**config.mk**
```make
export PLATFORM = ihp-sg13g2
export DESIGN_NAME = mem_port_arbiter
export DESIGN_NICKNAME = d
export VERILOG_FILES = /design/src/rtl/mem_pkg.sv /design/src/rtl/rr_pick.sv /design/src/rtl/mem_port_arbiter.sv
export SDC_FILE = /design/constraint.sdc
export NUM_CORES = 1
export LEC_CHECK = 0
export ABC_AREA = 1
export CAP_MARGIN = 20
export CORE_UTILIZATION = 50
export DETAILED_ROUTE_END_ITERATION = 7
export DONT_BUFFER_PORTS = 1
export PLACE_DENSITY = 0.65
export SYNTH_ARGS = -nofsm -noshare
export SYNTH_HDL_FRONTEND = slang
export SYNTH_SLANG_ARGS = --single-unit
export TNS_END_PERCENT = 100
```
**constraint.sdc**
```tcl
create_clock -name clock -period 1.4 [get_ports clock]
set_clock_uncertainty 0.1 [all_clocks]
set_input_delay 0.07 -clock clock [delete_from_list [all_inputs] [get_ports clock]]
set_output_delay 0.07 -clock clock [all_outputs]
set_load 0.1 [all_outputs]
```
**src/rtl/mem_pkg.sv**
```systemverilog
// Shared definitions for the node-memory read-port arbiter: default widths,
// table base addresses and the arbiter state encoding.
package mem_pkg;

  localparam int DEF_ADDR_W = 16;
  localparam int DEF_DATA_W = 16;

  localparam logic [15:0] QVALUE_BASE = 16'h01C8;
  localparam logic [15:0] QVALUE_LAST = 16'h0246;
  localparam logic [15:0] HCM_BASE    = 16'h0648;

  typedef enum logic {
    IDLE  = 1'b0,
    GRANT = 1'b1
  } arb_state_e;

endpackage

```
**src/rtl/rr_pick.sv**
```systemverilog
// Combinational round-robin picker: first set request bit searching upward,
// with wrap, from the position just after the previous winner.
module rr_pick #(
  parameter int NUM_REQ = 4,
  parameter int IDX_W   = $clog2(NUM_REQ)
) (
  input  logic [NUM_REQ-1:0] req_i,
  input  logic [IDX_W-1:0]   last_i,
  output logic [NUM_REQ-1:0] onehot_o,
  output logic [IDX_W-1:0]   idx_o,
  output logic               valid_o
);

  // NOTE: every output gets a default before the search loop, so no path
  // through the block leaves a value unassigned and no latch is inferred.
  always_comb begin
    onehot_o = '0;
    idx_o    = '0;
    valid_o  = 1'b0;
    for (int k = 1; k <= NUM_REQ; k++) begin
      if (!valid_o && req_i[(int'(last_i) + k) % NUM_REQ]) begin
        valid_o = 1'b1;
        idx_o   = IDX_W'((int'(last_i) + k) % NUM_REQ);
        onehot_o[(int'(last_i) + k) % NUM_REQ] = 1'b1;
      end
    end
  end

endmodule

```
**src/rtl/mem_port_arbiter.sv**
```systemverilog
// Round-robin arbiter for the node memory read port with grant lock and
// owner-tagged read returns. Optional grant watchdog: ARB_TIMEOUT_EN.
module mem_port_arbiter
  import mem_pkg::*;
#(
  parameter int NUM_REQ  = 4,
  parameter int ADDR_W   = DEF_ADDR_W,
  parameter int DATA_W   = DEF_DATA_W,
  parameter int RD_LAT   = 1,
  parameter int MAX_HOLD = 256
) (
  input  logic                      clock,
  input  logic                      rst,
  input  logic [NUM_REQ-1:0]        req,
  input  logic [NUM_REQ-1:0]        lock,
  input  logic [NUM_REQ*ADDR_W-1:0] req_addr,
  output logic [NUM_REQ-1:0]        gnt,
  output logic [NUM_REQ-1:0]        rvalid,
  output logic [DATA_W-1:0]         rdata,
  output logic [ADDR_W-1:0]         mem_addr,
  output logic                      mem_rd,
  input  logic [DATA_W-1:0]         mem_rdata,
  output logic                      busy
`ifdef ARB_TIMEOUT_EN
  ,
  output logic                      timeout
`endif
);

  localparam int IDX_W = $clog2(NUM_REQ);

  arb_state_e         state_q, state_d;
  logic [NUM_REQ-1:0] gnt_q, gnt_d;
  logic [IDX_W-1:0]   last_q, last_d;   // also the current owner while in GRANT
  logic [NUM_REQ-1:0] pick_onehot;
  logic [IDX_W-1:0]   pick_idx;
  logic               pick_valid;
  logic               expire;
  logic [NUM_REQ-1:0] tag_q [RD_LAT];
  logic               tag_any;

  rr_pick #(.NUM_REQ(NUM_REQ)) u_pick (
    .req_i    (req),
    .last_i   (last_q),
    .onehot_o (pick_onehot),
    .idx_o    (pick_idx),
    .valid_o  (pick_valid)
  );

  always_comb begin
    state_d = state_q;
    gnt_d   = gnt_q;
    last_d  = last_q;
    case (state_q)
      IDLE: begin
        if (pick_valid) begin
          state_d = GRANT;
          gnt_d   = pick_onehot;
          last_d  = pick_idx;
        end
      end
      GRANT: begin
        if (!lock[last_q] || expire) begin
          state_d = IDLE;
          gnt_d   = '0;
        end
      end
      default: state_d = IDLE;
    endcase
  end

  // NOTE: state registers use non-blocking assignments so every flop samples
  // the pre-edge value of every other flop, independent of statement order.
  always_ff @(posedge clock) begin
    if (rst) begin
      state_q <= IDLE;
      gnt_q   <= '0;
      last_q  <= IDX_W'(NUM_REQ - 1);
    end else begin
      state_q <= state_d;
      gnt_q   <= gnt_d;
      last_q  <= last_d;
    end
  end

  assign mem_rd   = (state_q == GRANT) && req[last_q] && gnt_q[last_q];
  assign mem_addr = (state_q == GRANT) ? req_addr[last_q*ADDR_W +: ADDR_W] : '0;

  // NOTE: the tag pipe is reset on purpose so reads in flight across a reset
  // never raise rvalid; a plain data pipeline would be left unreset.
  always_ff @(posedge clock) begin
    if (rst) begin
      for (int k = 0; k < RD_LAT; k++) tag_q[k] <= '0;
    end else begin
      tag_q[0] <= mem_rd ? gnt_q : '0;
      for (int k = 1; k < RD_LAT; k++) tag_q[k] <= tag_q[k-1];
    end
  end

  always_comb begin
    tag_any = 1'b0;
    for (int k = 0; k < RD_LAT; k++) tag_any = tag_any | (|tag_q[k]);
  end

  assign gnt    = gnt_q;
  assign rvalid = tag_q[RD_LAT-1];
  assign rdata  = mem_rdata;
  assign busy   = (state_q == GRANT) || tag_any;

`ifdef ARB_TIMEOUT_EN
  localparam int CNT_W = $clog2(MAX_HOLD + 1);

  logic [CNT_W-1:0] hold_q, hold_d;
  logic             timeout_q;

  // Counter restarts on every new grant; expiry forces the release path.
  assign hold_d = (state_q == IDLE) ? '0 : hold_q + 1'b1;
  assign expire = (state_q == GRANT) && (hold_q == CNT_W'(MAX_HOLD - 1));

  always_ff @(posedge clock) begin
    if (rst) begin
      hold_q    <= '0;
      timeout_q <= 1'b0;
    end else begin
      hold_q    <= hold_d;
      timeout_q <= expire;
    end
  end

  assign timeout = timeout_q;
`else
  localparam int unused_max_hold = MAX_HOLD;
  assign expire = 1'b0;
`endif

endmodule

```
==> run metrics <==
status=finished, violations left; global-route total usage across every layer=8.66%; timing endpoint of the critical path=last_q[1]; mean number of vias per cell=6.38; critical setup path kind=reg -> reg; kind of start point of the critical path=flip-flop; clock latency on the worst-skew pair=0.17 ns; PD cells=1160 mW/mm2; reg-to-reg setup timing slack=0.06 ns; input/output buffers=0; leakage power=120 nW; clk buf depth=2; CP Data Required Time=1.35 ns; post-synth design cell area=0.00242 mm2; cell chain of the critical path=buf_8, buf_16, nand2_2, inv_2, nor2_2, nand2_2, nor2_2, buf_1, nor2_2, o21ai_1, nand2_1; antenna violation net count after detailed routing=0; commonest cells after routing, fill and taps aside=sg13g2_a22oi_1 (34), sg13g2_buf_8 (24), sg13g2_buf_1 (24); pins over their fanout limit=0; Area Overhead vs Synth=34.1%; worst hold margin=-0.157 ns; routed len/inst=28.0 um; worst-margin pin slew=0.425 ns; wire length on Metal4=244 um; Syn. warnings=1; hold-fix buffer count after cts=1; Root Driver=sg13g2_buf_2; cell depth of the worst flop-to-flop path=11; first drt pass iteration count=4; Reg2Reg Launch Point=last_q[0]; stage delay of the slowest cell on the critical path=0.24 ns; total number of vias=1,602; failing checks=negative hold slack; final HPWL from detailed placement=5910 um; synthesized area divided by synthesized cell count=11.7 um2; H-Tree Level Count=1; total DRC errors in the routed layout=0; gate count after technology mapping=207; library cell contributing the largest single delay on the critical path=sg13g2_dfrbpq_2; CP Data Arrival Time=1.29 ns; fill cell total of the finished layout=241; remaining max-slew budget at the tightest pin=83.1%; Pins Over Slew Limit=0; hold crit path type=in -> reg; Chip Width=105 um; CTS Buf Count=3; maximum fanout along the worst path=6; Setup crit end kind=flip-flop; CTS sink cnt=11; number of well taps=0; sequential cell area in the final layout=543 um2; Metal3 layer wire length in the routed design=3180 um; count of state elements after synthesis=11; Final min period=1.34 ns; dominant cell type by count on the critical path=sg13g2_nor2_2; routability congestion estimate=0.640; accumulated negative setup slack=0 ns; Max VDD drop=10.3 mV; antenna violations before repair=0; Core ar.=0.00470 mm2; Initial Utilization=51.4%; count of pins on the block boundary=132; most common library cell in the layout ignoring fill and taps=sg13g2_a22oi_1; total wire length after detailed routing=7030 um; Final Hold Fails=9; period utilisation layout=95.5%; number of design-rule violations left by the first detailed-router iteration=80; clock transition at the register clock pins on the worst setup and hold paths after CTS=0.06 ns; share of cells above drive strength 1=36.3%; number of distinct library cells after synthesis=29; number of standard-cell rows in the floorplan=18; vias in the first global route=1,587; Maximum Capacitance Violations=0; largest net degree at the start of global routing=9; wire length of the first global-routing pass=10,400 um; highest achievable clock rate=0.748 GHz; TritonCTS clock tree=done; fin util=69.0%; setup repair after global routing missed its margin=true; sequential-to-total area share from yosys stat=22.3%; Chip Height=105 um; area of the die=0.0109 mm2; antenna diode count=0; total of endpoints with negative setup slack in the final report=0; total global routing overflow=0; number of nets at the end of the flow=342; hold wc startpoint=rst; total area of multi-input combinational cells=0.00161 mm2; Reg-to-Reg End=last_q[1]; Worst setup startpoint=last_q[0]; Metal2 Routed Length=3610 um
==> cell type report <==
type / count / area share, %
Clock buffer: 3 / 0.839
Clock inverter: 1 / 0.168
Inverter: 14 / 3.08
Multi-Input combinational cell: 153 / 49.6
Sequential cell: 11 / 16.7
Tie cell: 11 / 2.46
Timing Repair Buffer: 58 / 27.1
==> Yosys cell counts <==
cell type        number  area share, %
sg13g2_nand2_1       23            6.9
sg13g2_nand3b_1       2            1.1
sg13g2_a21oi_1       24            9.0
sg13g2_mux2_1         1           0.75
sg13g2_nand2b_2       1           0.60
sg13g2_o21ai_1        1           0.38
sg13g2_nor2_1         7            2.1
sg13g2_inv_4          1           0.45
sg13g2_tiehi          1           0.30
sg13g2_a22oi_1       34             15
sg13g2_nand2_2       13            5.9
sg13g2_inv_8          1           0.75
sg13g2_nor2_2         6            2.7
sg13g2_buf_16         2            3.8
sg13g2_nand3_1       19            7.1
sg13g2_dfrbpq_1      11             22
sg13g2_buf_4          2            1.2
sg13g2_nor2b_1        6            2.3
sg13g2_and2_1         5            1.9
sg13g2_nor2b_2        1           0.53
sg13g2_a21o_1         1           0.53
sg13g2_nor3_2         1           0.68
sg13g2_nor4_1         1           0.45
sg13g2_xor2_1         1           0.60
sg13g2_buf_2          4            1.5
sg13g2_nor3_1         6            2.3
sg13g2_inv_1         10            2.3
sg13g2_inv_2          2           0.60
sg13g2_buf_1         20            6.0
==> kinds of logic after synthesis <==
logic type | count (synthesis) | synth area share, %
buffers and inverters | 42 | 16.5
AO/OA/AOI/OAI | 60 | 25.2
XOR/XNOR | 1 | 0.600
flip-flops | 11 | 22.3
multiplexers | 1 | 0.751
AND/OR/NAND/NOR | 91 | 34.4
other | 1 | 0.300
==> flip-flops by register name, summed over array words and instances (netlist names) <==
name     count
state_q      1
gnt          4
last_q       2
tag_q        4
==> power breakdown <==
| group | switching [mW] | total, mW | internal, mW |
|---|---|---|---|
| logic | 1.89 | 3.03 | 1.14 |
| clock network | 0.0651 | 0.110 | 0.0450 |
| registers | 0.0760 | 0.608 | 0.532 |
==> per-stage QoR <==
step	hold slack [ns]	area, um2	setup slack, ns	power, mW	instances
2_1_floorplan	0.0227	2580	0.000492	2.68	217
3_3_place_gp	0.0282	2970	0.0792	3.28	235
3_5_place_dp	0.0279	2970	0.0175	3.35	235
4_1_cts	-0.156	3050	-0.0159	3.49	241
5_1_grt	-0.169	3240	-0.0296	3.95	251
6_report	-0.157	3240	0.0637	3.75	251
==> worst max-delay path: cells and delay by family, from the launching register on <==
kind / cells / cell delay (ns)
buf+inv: 4 / 0.32
flops: 1 / 0.24
compound gates: 1 / 0.10
simple gates: 6 / 0.45
==> layer usage <==
| layer | part of all wire (%) | vias to the layer above | global-route usage [%] |
|---|---|---|---|
| Metal1 | - | 794 | - |
| Metal2 | 51 | 756 | 22.4 |
| Metal3 | 45 | 52 | 13.3 |
| Metal4 | 3.5 | 0 | 0.135 |
| Metal5 | 0 | - | 0 |
==> worst min path at each step <==
stage	end	slack (ns)	cells after the start
final	gnt[0]	-0.16	1
after CTS	gnt[1]	-0.16	1
after global placement	gnt[1]	0.03	1
after detailed placement	gnt[1]	0.03	1
after floorplan	gnt[0]	0.02	1
after global routing	gnt[0]	-0.17	1
==> what timing repair did <==
item	CTS	global route
pin swaps	0	10
setup buffers	1	11
endpoints found under the hold margin	11	9
setup endpoints to repair	17	21
gates resized for setup	8	14
(Power assumes the default switching activity.)
